`config.mk`:
```
export PLATFORM = ihp-sg13g2
export DESIGN_NAME = regfile_2w2r_clr
export DESIGN_NICKNAME = d
export VERILOG_FILES = /design/src/rtl/regfile_2w2r_clr.sv
export SDC_FILE = /design/constraint.sdc
export NUM_CORES = 1
export LEC_CHECK = 0
export BUFFER_PORTS_ARGS = -buffer_cell sg13g2_buf_1
export CAP_MARGIN = 20
export CORE_MARGIN = 20
export CORE_UTILIZATION = 39
export CTS_CLUSTER_DIAMETER = 50
export CTS_CLUSTER_SIZE = 7
export DETAILED_ROUTE_END_ITERATION = 16
export PLACE_DENSITY = 0.67
export SYNTH_ARGS = -nofsm -noshare
export SYNTH_HDL_FRONTEND = slang
export SYNTH_SLANG_ARGS = --single-unit
```
`constraint.sdc`:
```
create_clock -name CLK -period 2.3 [get_ports CLK]
set_clock_uncertainty 0.1 [all_clocks]
set_input_delay 0.115 -clock CLK [delete_from_list [all_inputs] [get_ports CLK]]
set_output_delay 0.115 -clock CLK [all_outputs]
set_load 0.03 [all_outputs]
```
`src/rtl/regfile_2w2r_clr.sv`:
```
`default_nettype none
// ============================================================================
// Module   : regfile_2w2r_clr
// Purpose  : DEPTH x DATA_W register file, 2 write / 2 combinational read ports,
//            optional bypass and zero register, plus a sequential bulk-clear engine.
// Revision : 1.0  initial parametrised release
// ============================================================================
module regfile_2w2r_clr #(
    parameter int DATA_W  = 8,
    parameter int ADDR_W  = 3,
    parameter int ZERO_R0 = 0,
    parameter int BYPASS  = 1
) (
    input  logic                  CLK,
    input  logic                  RESET,
    input  logic [ADDR_W-1:0]     SA,
    input  logic [ADDR_W-1:0]     SB,
    output logic [DATA_W-1:0]     DataA,
    output logic [DATA_W-1:0]     DataB,
    input  logic                  LD0,
    input  logic [ADDR_W-1:0]     DR0,
    input  logic [DATA_W-1:0]     D_in0,
    input  logic                  LD1,
    input  logic [ADDR_W-1:0]     DR1,
    input  logic [DATA_W-1:0]     D_in1,
    input  logic                  CLR_REQ,
    output logic                  CLR_BUSY,
    output logic                  CLR_DONE,
    output logic [2**ADDR_W-1:0]  DIRTY
);

    localparam int DEPTH = 2**ADDR_W;

    typedef enum logic [1:0] {
        IDLE  = 2'd0,
        CLEAR = 2'd1,
        DONE  = 2'd2
    } state_t;

    state_t                 state;
    state_t                 state_next;
    logic [ADDR_W-1:0]      ptr;
    logic [DATA_W-1:0]      mem [DEPTH];
    logic [DEPTH-1:0]       dirty;
    logic                   busy;
    logic                   wr0_ok;
    logic                   wr1_ok;

    assign busy = (state == CLEAR);

    // A write is accepted only outside the clear sweep and never to a hard-wired zero entry.
    assign wr0_ok = LD0 && !busy && !((ZERO_R0 != 0) && (DR0 == '0));
    assign wr1_ok = LD1 && !busy && !((ZERO_R0 != 0) && (DR1 == '0));

    always_ff @(posedge CLK) begin
        if (RESET) begin
            state <= IDLE;
        end else begin
            state <= state_next;
        end
    end

    always_comb begin
        state_next = state;
        CLR_BUSY   = 1'b0;
        CLR_DONE   = 1'b0;
        case (state)
            IDLE: begin
                if (CLR_REQ) begin
                    state_next = CLEAR;
                end
            end
            CLEAR: begin
                CLR_BUSY = 1'b1;
                if (ptr == ADDR_W'(DEPTH - 1)) begin
                    state_next = DONE;
                end
            end
            DONE: begin
                CLR_DONE   = 1'b1;
                state_next = IDLE;
            end
            default: begin
                state_next = IDLE;
            end
        endcase
    end

    // Pointer idles at zero so the sweep always starts from entry 0.
    always_ff @(posedge CLK) begin
        if (RESET || !busy) begin
            ptr <= '0;
        end else begin
            ptr <= ptr + 1'b1;
        end
    end

    // Port 1 is assigned last so it wins an address collision.
    always_ff @(posedge CLK) begin
        if (RESET) begin
            for (int i = 0; i < DEPTH; i++) begin
                mem[i] <= '0;
            end
            dirty <= '0;
        end else if (busy) begin
            mem[ptr]   <= '0;
            dirty[ptr] <= 1'b0;
        end else begin
            if (wr0_ok) begin
                mem[DR0]   <= D_in0;
                dirty[DR0] <= 1'b1;
            end
            if (wr1_ok) begin
                mem[DR1]   <= D_in1;
                dirty[DR1] <= 1'b1;
            end
        end
    end

    assign DIRTY = dirty;

    always_comb begin
        DataA = mem[SA];
        if ((BYPASS != 0) && wr1_ok && (DR1 == SA)) begin
            DataA = D_in1;
        end else if ((BYPASS != 0) && wr0_ok && (DR0 == SA)) begin
            DataA = D_in0;
        end
        if ((ZERO_R0 != 0) && (SA == '0)) begin
            DataA = '0;
        end
    end

    always_comb begin
        DataB = mem[SB];
        if ((BYPASS != 0) && wr1_ok && (DR1 == SB)) begin
            DataB = D_in1;
        end else if ((BYPASS != 0) && wr0_ok && (DR0 == SB)) begin
            DataB = D_in0;
        end
        if ((ZERO_R0 != 0) && (SB == '0)) begin
            DataB = '0;
        end
    end

endmodule
`default_nettype wire
```
==> results of run 1 <==
==> report_power, final <==
group | internal, mW | switching [mW]
sequential | 1.86 | 0.00987
combinational | 0.166 | 0.264
clock | 1.04 | 0.461
==> per-layer routing <==
layer	GRT usage, %	vias up	routed length [um]
Metal5	0.02482	-	52
Metal4	0.4307	8	1851
Metal3	15.35	249	13390
Metal2	19.29	2527	11780
Metal1	-	2744	-
==> worst paths after layout <==
kind	end	slack, ns	from	cells past startpoint
worst max register to register	mem[3][2]	0.38	state[1]	7
worst min register to register	state[0]	0.16	state[1]	1
worst min-delay path	mem[6][7]	0.02	D_in1[7]	3
worst max-delay path	DataA[2]	0.13	state[1]	8
==> stage by stage <==
stage,hold slack [ns],utilization [%]
3_5_place_dp,0.1537,43.41
6_report,0.01715,46.78
4_1_cts,0.0006185,46.78
2_1_floorplan,0.1422,-
5_1_grt,0.01719,46.78
3_3_place_gp,0.1510,43.41
==> layout make-up <==
class,instances,area (um^2)
Clock buffer,17,749.3
Tie cell,77,558.8
Clock inverter,3,16.33
Multi-Input combinational cell,455,5675
Sequential cell,77,3772
Inverter,76,415.5
Fill cell,1566,13910
Timing Repair Buffer,133,1040
==> state kept, by name, indices dropped and copies added (netlist names) <==
name and count:
state 2, DIRTY 8, mem 64, ptr 3
==> synthesized netlist by cell type, types with 5 or more instances <==
| cell type | n |
|---|---|
| nor3_1 | 6 |
| inv_1 | 75 |
| nor3_2 | 9 |
| nand2_1 | 52 |
| or4_1 | 48 |
| xor2_1 | 5 |
| nor2_1 | 22 |
| nor2b_1 | 37 |
| o21ai_1 | 24 |
| a21oi_1 | 13 |
| buf_2 | 28 |
| nand2b_1 | 10 |
| buf_4 | 7 |
| mux2_1 | 14 |
| buf_1 | 27 |
| buf_8 | 9 |
| nand3_1 | 105 |
| dfrbpq_1 | 77 |
| xnor2_1 | 9 |
| mux4_1 | 32 |
| a22oi_1 | 17 |
| a221oi_1 | 26 |
==> worst max-delay path, delay by kind of cell (launching register included) <==
kind	cells	cell delay (ns)
compound gates	1	0.14
buf+inv	4	0.79
flops	1	0.18
simple gates	3	0.56
==> timing repair <==
item | 4_1_cts | 5_1_grt
resized for setup | 0 | 0
setup buffers | 0 | 0
hold endpoints to repair | 12 | 0
hold buffers | 7 | 0
==> cell families after synthesis <==
group	Yosys count	synth area share (%)
AND/OR/NAND/NOR	312	28.80
buffers and inverters	147	11.09
AO/OA/AOI/OAI	83	8.798
flip-flops	77	35.47
multiplexers	46	13.86
XOR/XNOR	14	1.911
other	1	0.06825
==> flow_metrics.env, run 1 <==
export IMPL_ys_types=34
export IMPL_crit_top_cell="buf_1"
export IMPL_drt_wl_total_um=27070
export IMPL_start_kind="flip-flop"
export IMPL_fin_setup_tns_ns=0
export IMPL_ir_worst_vdd_mv=8.277
export IMPL_cts_path_max_buffers=2
export IMPL_violations="max-fanout violations"
export IMPL_antennaDiodeCount=0
export IMPL_ctsHtreeMaxLevel=4
export IMPL_clk_latency_ns=0.29
export IMPL_maxCapViolations=0
export IMPL_ios=59
export IMPL_place_area_um2=11350
export IMPL_num_rows=42
export IMPL_drv_fanout=1
export IMPL_cts_buffers=17
export IMPL_synth_cells=680
export IMPL_wl_per_cell_um=32.30
export IMPL_route_detailed_drc=0
export IMPL_cp_cell_sequence="nand2b_2, buf_1, nand4_1, buf_1, nor2b_1, buf_1, a221oi_1, buf_1"
export IMPL_grt_overflow=0
export IMPL_synthToLayoutAreaGrowth_pct=14.98
export IMPL_status="finished with violations"
export IMPL_dp_hpwl_um=20520
export IMPL_drtPass1Iterations=4
export IMPL_finalInstanceArea_um2=12230
export IMPL_die_w_um=205.1
export IMPL_relSlewSlack_pct=76.70
export IMPL_cts_clk_slew_worst_paths_ns=0.03
export IMPL_ys_warn_count=1
export IMPL_cpMaxStageDelayCell="nor2b_1"
export IMPL_yosys_area_top_type_share_pct=35.47
export IMPL_layout_commonest_cell="buf_1"
export IMPL_netlist_top_cells_area="dfrbpq_1 (35%), mux4_1 (11%), nand3_1 (9.0%)"
export IMPL_cts_tree="done"
export IMPL_power_total_mw=3.806
export IMPL_synth_top_area_cell="dfrbpq_1"
export IMPL_setup_slack_ns=0.1267
export IMPL_synth_cell_area_um2=10630
export IMPL_crit_required_ns=2.09
export IMPL_synth_main_ff_cell="dfrbpq_1"
export IMPL_dpl_cell_count=811
export IMPL_portBuffers=58
export IMPL_final_cells=838
export IMPL_setup_viol=0
export IMPL_timing_critical_path_arrival_ns=1.96
export IMPL_tightestPinTransition_ns=0.5842
export IMPL_dpl_worst_slack_ns=0.4017
export IMPL_synth_seq_area_share_pct=35.47
export IMPL_fin_nets=870
export IMPL_critical_path_class="reg2out"
export IMPL_grt_util_all_layers_pct=8.666
export IMPL_vias_per_cell=6.597
export IMPL_die_y_um=205.1
export IMPL_rsz0062_at_grt="false"
export IMPL_drt_iter0_markers=390
export IMPL_antenna_found_initial=0
export IMPL_clkSinkCount=77
export IMPL_dieArea_um2=42080
export IMPL_hold_path_class="in2reg"
export IMPL_gp_routability_congestion=0.5409
export IMPL_syn_avg_cell_area_um2=15.64
export IMPL_grt_pass1_vias=5365
export IMPL_final_period_utilization_pct=94.49
export IMPL_leakagePower_nw=924.7
export IMPL_final_cell_mix="buf_1 (120), nand3_1 (105), inv_1 (78), dfrbpq_1 (77), tiehi (77)"
export IMPL_via_count=5528
export IMPL_period_minus_slack_ns=2.173
export IMPL_grt_pass1_wl_um=40450
export IMPL_ant_nets=0
export IMPL_power_density_nw_per_um2=311.3
export IMPL_core_area_um2=26140
export IMPL_drive_above_1_share_pct=4.773
export IMPL_ys_ff_latch=77
export IMPL_start_util_pct=40.68
export IMPL_cts_root_buf="buf_8"
export IMPL_slew_violations=0
export IMPL_grt_max_degree=17
export IMPL_worstPathMaxFanout=8
export IMPL_cp_end_kind="output port"
export IMPL_hold_viol=0
export IMPL_tap_cell_count=0
export IMPL_max_stage_delay_ns=0.29
export IMPL_fmax_mhz=460.1
Note: power is estimated with default switching activity, not from simulation.
==> run 2, diff against run 1 <==
--- a/config.mk
+++ b/config.mk
@@ -13,6 +13,7 @@
 export CTS_CLUSTER_SIZE = 7
 export DETAILED_ROUTE_END_ITERATION = 16
 export PLACE_DENSITY = 0.67
+export REMOVE_ABC_BUFFERS = 1
 export SYNTH_ARGS = -nofsm -noshare
 export SYNTH_HDL_FRONTEND = slang
 export SYNTH_SLANG_ARGS = --single-unit
==> run 2 against run 1 <==
The run still ends with max-fanout violations unresolved. Wire length rose by 2.0%. Combinational power about the same. Utilization shrank 0.15 points. Worst setup slack improved by 0.048 ns. Fmax rose by 2.2%. Critical path type unchanged. Largest cell class unchanged. Largest power group unchanged.
==> flow_metrics.env, run 2 (same netlist as run 1, synthesis figures left out) <==
export IMPL_relSlewSlack_pct=73.45
export IMPL_hold_path_class="in2reg"
export IMPL_clk_latency_ns=0.31
export IMPL_drtPass1Iterations=4
export IMPL_core_area_um2=26140
export IMPL_start_kind="flip-flop"
export IMPL_violations="max-fanout violations"
export IMPL_die_y_um=205.1
export IMPL_ir_worst_vdd_mv=4.613
export IMPL_dr_wl_metal4_um=1440
export IMPL_hold_viol=0
export IMPL_period_minus_slack_ns=2.126
export IMPL_power_density_nw_per_um2=312.5
export IMPL_antenna_found_initial=0
export IMPL_wl_metal2_um=12730
export IMPL_ant_nets=0
export IMPL_drt_iter0_markers=330
export IMPL_final_period_utilization_pct=92.42
export IMPL_timing_rr_start="state[1]"
export IMPL_tightestPinTransition_ns=0.6658
export IMPL_vias_per_cell=6.600
export IMPL_reg2reg_depth=8
export IMPL_grt_pass1_wl_um=40440
export IMPL_r2r_setup_slack_ns=0.20
export IMPL_clkSinkCount=77
export IMPL_die_w_um=205.1
export IMPL_via_count=5511
export IMPL_slew_violations=0
export IMPL_drv_fanout=1
export IMPL_dp_hpwl_um=21530
export IMPL_cp_end_kind="output port"
export IMPL_cts_tree="done"
export IMPL_antennaDiodeCount=0
export IMPL_maxCapViolations=0
export IMPL_fin_setup_tns_ns=0
export IMPL_crit_top_cell="buf_1"
export IMPL_grt_max_degree=17
export IMPL_tap_cell_count=0
export IMPL_max_stage_delay_ns=0.23
export IMPL_synthToLayoutAreaGrowth_pct=14.62
export IMPL_num_rows=42
export IMPL_portBuffers=58
export IMPL_fin_nets=867
export IMPL_cpLargestDelayFamily="buffers and inverters"
export IMPL_holdWs_ns=0.02036
export IMPL_power_total_mw=3.809
export IMPL_gp_routability_congestion=0.5521
export IMPL_dr_wl_metal3_um=13440
export IMPL_finalInstanceArea_um2=12190
export IMPL_timing_critical_path_arrival_ns=1.91
export IMPL_rsz0062_at_grt="false"
export IMPL_route_detailed_drc=0
export IMPL_worstPathMaxFanout=8
export IMPL_start_util_pct=40.68
export IMPL_drt_wl_total_um=27610
export IMPL_critical_path_class="reg2out"
export IMPL_hold_depth=3
export IMPL_ios=59
export IMPL_place_area_um2=11310
export IMPL_setup_viol=0
export IMPL_leakagePower_nw=926.1
export IMPL_grt_pass1_vias=5333
export IMPL_top_layer_used="Metal4"
export IMPL_largest_reg_flops=64
export IMPL_cts_buffers=17
export IMPL_cts_path_max_buffers=2
export IMPL_final_cell_mix="buf_1 (124), nand3_1 (105), inv_1 (78), dfrbpq_1 (77), tiehi (77)"
export IMPL_r2r_end="mem[5][0]"
export IMPL_ctsHtreeMaxLevel=4
export IMPL_hold_path_startpoint="D_in1[2]"
export IMPL_cp_cell_sequence="nand2b_2, buf_1, buf_1, and2_1, nand4_1, nor2b_1, buf_1, a221oi_1, buf_1"
export IMPL_layout_commonest_cell="buf_1"
export IMPL_grt_util_all_layers_pct=8.746
export IMPL_cts_clk_slew_worst_paths_ns=0.03
export IMPL_worstHoldEndpoint="mem[6][2]"
export IMPL_final_util_pct=46.63
export IMPL_dieArea_um2=42080
export IMPL_cpMaxStageDelayCell="nor2b_1"
export IMPL_crit_required_ns=2.09
export IMPL_grt_overflow=0
export IMPL_cts_root_buf="buf_8"
export IMPL_regMostFlops="mem"
export IMPL_wl_per_cell_um=33.07
export IMPL_status="finished with violations"
export IMPL_fmax_mhz=470.4
export IMPL_critPathBufInv=4
export IMPL_drive_above_1_share_pct=4.192
-- run 2: changes by cell type in the layout (fill, tap and decap cells not counted) --
cell	change
buf_1	+4
buf_2	-6
dlygate4sd3_1	-1
nor2b_1	-1
nor2b_2	+1
-- run 2: worst reg2reg max path, stage delays in order (launching register included) --
cell	delay (ns)
dfrbpq_1	0.19
nand2b_2	0.10
buf_1	0.15
buf_1	0.17
nand3_1	0.22
a221oi_1	0.61
buf_1	0.24
or4_1	0.11
nand3_1	0.07
-- run 2: cell type report --
class | count | area [um^2]
Clock inverter | 3 | 16.33
Multi-Input combinational cell | 455 | 5679
Inverter | 76 | 415.5
Sequential cell | 77 | 3772
Tie cell | 77 | 558.8
Fill cell | 1575 | 13950
Timing Repair Buffer | 130 | 997.9
Clock buffer | 17 | 749.3
-- run 2: where the power goes --
part           switching (mW)  internal [mW]
clock network           0.464           1.05
registers             0.00964           1.86
logic                   0.265          0.165
-- run 2: layer usage --
metal | GRT usage, % | up-vias
Metal4 | 0.1471 | 0
Metal2 | 20.01 | 2554
Metal5 | 0 | -
Metal1 | - | 2741
Metal3 | 15.31 | 216
-- run 2: timing repair --
item | in CTS | in global routing
hold buffers | 6 | 0
resized for setup | 0 | 1
setup endpoints to repair | 0 | 14
setup buffers | 0 | 2
endpoints found under the hold margin | 9 | 0
-- run 2: worst max-delay path by stage --
stage	startpoint	end	depth (start not counted)	slack [ns]
floorplan	state[1]	mem[0][0]	6	0.38
global placement	SA[1]	DataA[0]	7	0.30
detailed placement	state[1]	mem[5][0]	8	0.32
CTS	state[1]	DataB[2]	8	0.05
global route	state[1]	DataA[2]	9	0.0001
finish	state[1]	DataA[2]	9	0.17
-- run 2: per-stage QoR --
| step | worst slack, ns | cells |
|---|---|---|
| after floorplan | 0.3823 | 685 |
| after global placement | 0.3006 | 807 |
| after detailed placement | 0.3193 | 807 |
| after CTS | 0.05122 | 833 |
| after global routing | 0.0001266 | 835 |
| final | 0.1744 | 835 |
==> run 3, diff against run 2 <==
--- a/config.mk
+++ b/config.mk
@@ -5,8 +5,8 @@
 export SDC_FILE = /design/constraint.sdc
 export NUM_CORES = 1
 export LEC_CHECK = 0
+export ABC_AREA = 1
 export BUFFER_PORTS_ARGS = -buffer_cell sg13g2_buf_1
-export CAP_MARGIN = 20
 export CORE_MARGIN = 20
 export CORE_UTILIZATION = 39
 export CTS_CLUSTER_DIAMETER = 50
==> constraint.sdc (replaced) <==
create_clock -name CLK -period 2.15 [get_ports CLK]
set_clock_uncertainty 0.1 [all_clocks]
set_input_delay 0.1075 -clock CLK [delete_from_list [all_inputs] [get_ports CLK]]
set_output_delay 0.1075 -clock CLK [all_outputs]
set_load 0.03 [all_outputs]
==> run 3 against run 2 <==
The run still ends with max-fanout violations unresolved. Global-route usage increased by 0.75 points. Combinational power grew 29%. Synthesized cell count increased by 48%. Clock power grew 7%. Largest power group unchanged. Highest routed layer is now Metal5.
==> flow_metrics.env, run 3 <==
export IMPL_netlist_top_cells_area="dfrbpq_1 (31%), nand2_1 (11%), nand3_1 (8.1%)"
export IMPL_grt_overflow=0
export IMPL_ant_nets=0
export IMPL_start_util_pct=39.70
export IMPL_vias_per_cell=6.144
export IMPL_ir_worst_vdd_mv=11.72
export IMPL_drtPass1Iterations=5
export IMPL_cp_cell_sequence="inv_4, nand2_2, nand2_1, inv_1, nand2_1, nor2_1, buf_2, inv_1, nand3_1, nand2_1, o21ai_1, buf_1"
export IMPL_die_y_um=216.6
export IMPL_clkSinkCount=77
export IMPL_syn_avg_cell_area_um2=12.10
export IMPL_synth_top_area_cell="dfrbpq_1"
export IMPL_post_synth_top_count_cell="nand2_1"
export IMPL_regMostFlops="mem"
export IMPL_yosys_area_top_type_share_pct=31.02
export IMPL_tap_cell_count=0
export IMPL_synth_main_ff_cell="dfrbpq_1"
export IMPL_cpMaxStageDelayCell="dfrbpq_1"
export IMPL_maxCapViolations=0
export IMPL_ys_ff_latch=77
export IMPL_grt_pass1_vias=6837
export IMPL_hold_viol=0
export IMPL_fin_setup_tns_ns=0
export IMPL_fin_nets=1195
export IMPL_power_density_nw_per_um2=307.4
export IMPL_core_area_um2=30630
export IMPL_slew_violations=0
export IMPL_worstPathMaxFanout=8
export IMPL_status="finished with violations"
export IMPL_netlist_top_cells_count="nand2_1 (191), nor2_1 (110), nand3_1 (109)"
export IMPL_setup_viol=0
export IMPL_fmax_mhz=507.0
export IMPL_via_count=7146
export IMPL_cp_end_kind="output port"
export IMPL_num_rows=46
export IMPL_antenna_found_initial=0
export IMPL_route_detailed_drc=0
export IMPL_antennaDiodeCount=0
export IMPL_reg2reg_depth=9
export IMPL_cts_tree="done"
export IMPL_die_w_um=216.6
export IMPL_hold_path_class="in2reg"
export IMPL_max_stage_delay_ns=0.22
export IMPL_cts_path_max_buffers=2
export IMPL_layout_commonest_cell="nand2_1"
export IMPL_hold_depth=4
export IMPL_wl_per_cell_um=28.72
export IMPL_cpLargestDelayFamily="buffers and inverters"
export IMPL_drv_fanout=1
export IMPL_drive_above_1_share_pct=12.64
export IMPL_cts_clk_slew_worst_paths_ns=0.03
export IMPL_grt_max_degree=17
export IMPL_ctsHtreeMaxLevel=4
export IMPL_period_minus_slack_ns=1.972
export IMPL_synth_cells=1005
export IMPL_crit_required_ns=1.94
export IMPL_dp_hpwl_um=26240
export IMPL_final_period_utilization_pct=91.73
export IMPL_fillCellCount=2000
export IMPL_grt_pass1_wl_um=49360
export IMPL_start_kind="flip-flop"
export IMPL_clk_latency_ns=0.30
export IMPL_timing_critical_path_arrival_ns=1.76
export IMPL_synth_seq_area_share_pct=31.02
export IMPL_synth_cell_area_um2=12160
export IMPL_power_total_mw=4.179
export IMPL_ys_types=31
export IMPL_final_cell_mix="nand2_1 (191), buf_1 (121), nor2_1 (110), nand3_1 (109), a21oi_1 (97)"
export IMPL_largest_reg_flops=64
export IMPL_grt_util_all_layers_pct=9.500
export IMPL_gp_routability_congestion=0.5797
export IMPL_critPathBufInv=5
export IMPL_crit_cells=12
export IMPL_portBuffers=58
export IMPL_rsz0062_at_grt="false"
export IMPL_leakagePower_nw=1102
export IMPL_synthToLayoutAreaGrowth_pct=11.79
export IMPL_drt_wl_total_um=33400
export IMPL_tightestPinTransition_ns=0.3924
export IMPL_relSlewSlack_pct=84.35
export IMPL_dieArea_um2=46900
export IMPL_violations="max-fanout violations"
export IMPL_ios=59
export IMPL_crit_top_cell="nand2_1"
export IMPL_drt_iter0_markers=584
export IMPL_ys_warn_count=1
export IMPL_cts_buffers=17
export IMPL_cts_root_buf="buf_8"
export IMPL_critical_path_class="reg2out"
[run 3: per-stage QoR]
| step | utilization (%) | area [um^2] | cells | setup WS (ns) | hold WS (ns) |
|---|---|---|---|---|---|
| finish | 44.38 | 13590 | 1163 | 0.1778 | 0.05339 |
| global route | 44.38 | 13590 | 1163 | 0.01052 | 0.06332 |
| CTS | 44.30 | 13570 | 1161 | 0.09991 | 0.03996 |
| detailed placement | 41.75 | 12790 | 1140 | 0.4228 | 0.1893 |
| global placement | 41.75 | 12790 | 1140 | 0.4655 | 0.1868 |
| floorplan | - | 11890 | 1017 | -0.3033 | 0.06022 |
[run 3: where the power goes]
part | switching [mW] | internal (mW)
Clock | 0.494 | 1.12
Combinational | 0.416 | 0.138
Sequential | 0.0201 | 1.99
[run 3: path summary, 6_finish.rpt]
path / slack (ns) / start / endpoint
hold reg to reg: 0.20 / mem[2][0] / mem[2][0]
hold / removal: 0.05 / RESET / state[0]
setup reg to reg: 0.37 / state[1] / mem[0][1]
setup / recovery: 0.18 / state[1] / DataA[4]
[run 3: area by class of cell]
class | instances | area (um^2) | share of cell area, %
clock inverters | 3 | 16.33 | 0.1201
inverters | 88 | 511.7 | 3.764
flip-flops and latches | 77 | 3772 | 27.75
tie cells | 77 | 558.8 | 4.111
multi-input cells | 775 | 7049 | 51.86
repair buffers | 126 | 936.2 | 6.887
clock buffers | 17 | 749.3 | 5.513
[run 3: per-layer routing]
metal	wire (um)	vias to the layer above	global-route usage (%)
Metal5	186	-	0.1320
Metal4	2539	8	0.6745
Metal3	14940	331	15.35
Metal1	-	3555	-
Metal2	15730	3252	22.71
[run 3: what timing repair did]
item | in CTS | in global routing
setup buffers | 0 | 2
endpoints found under the setup margin | 0 | 8
hold buffers | 1 | 0
gates resized for setup | 0 | 1
hold endpoints to repair | 1 | 0
[run 3: cell families (layout without fill, tap and decap cells)]
| group | count (synthesis) | count (layout) | synth area share (%) |
|---|---|---|---|
| xor+xnor | 11 | 11 | 1.313 |
| compound gates | 173 | 173 | 13.16 |
| other cells | 1 | 77 | 0.05968 |
| buf+inv | 152 | 234 | 10.95 |
| flops | 77 | 77 | 31.02 |
| simple gates | 591 | 591 | 43.49 |
[run 3: worst reg2reg max path, stage delays in order, from the launching register on]
cell	delay [ns]
dfrbpq_1	0.22
inv_4	0.04
nand2_2	0.07
nand3_1	0.24
nand2_1	0.16
nand3_1	0.34
buf_1	0.27
nor3_2	0.12
nor2_1	0.06
nand2_1	0.04
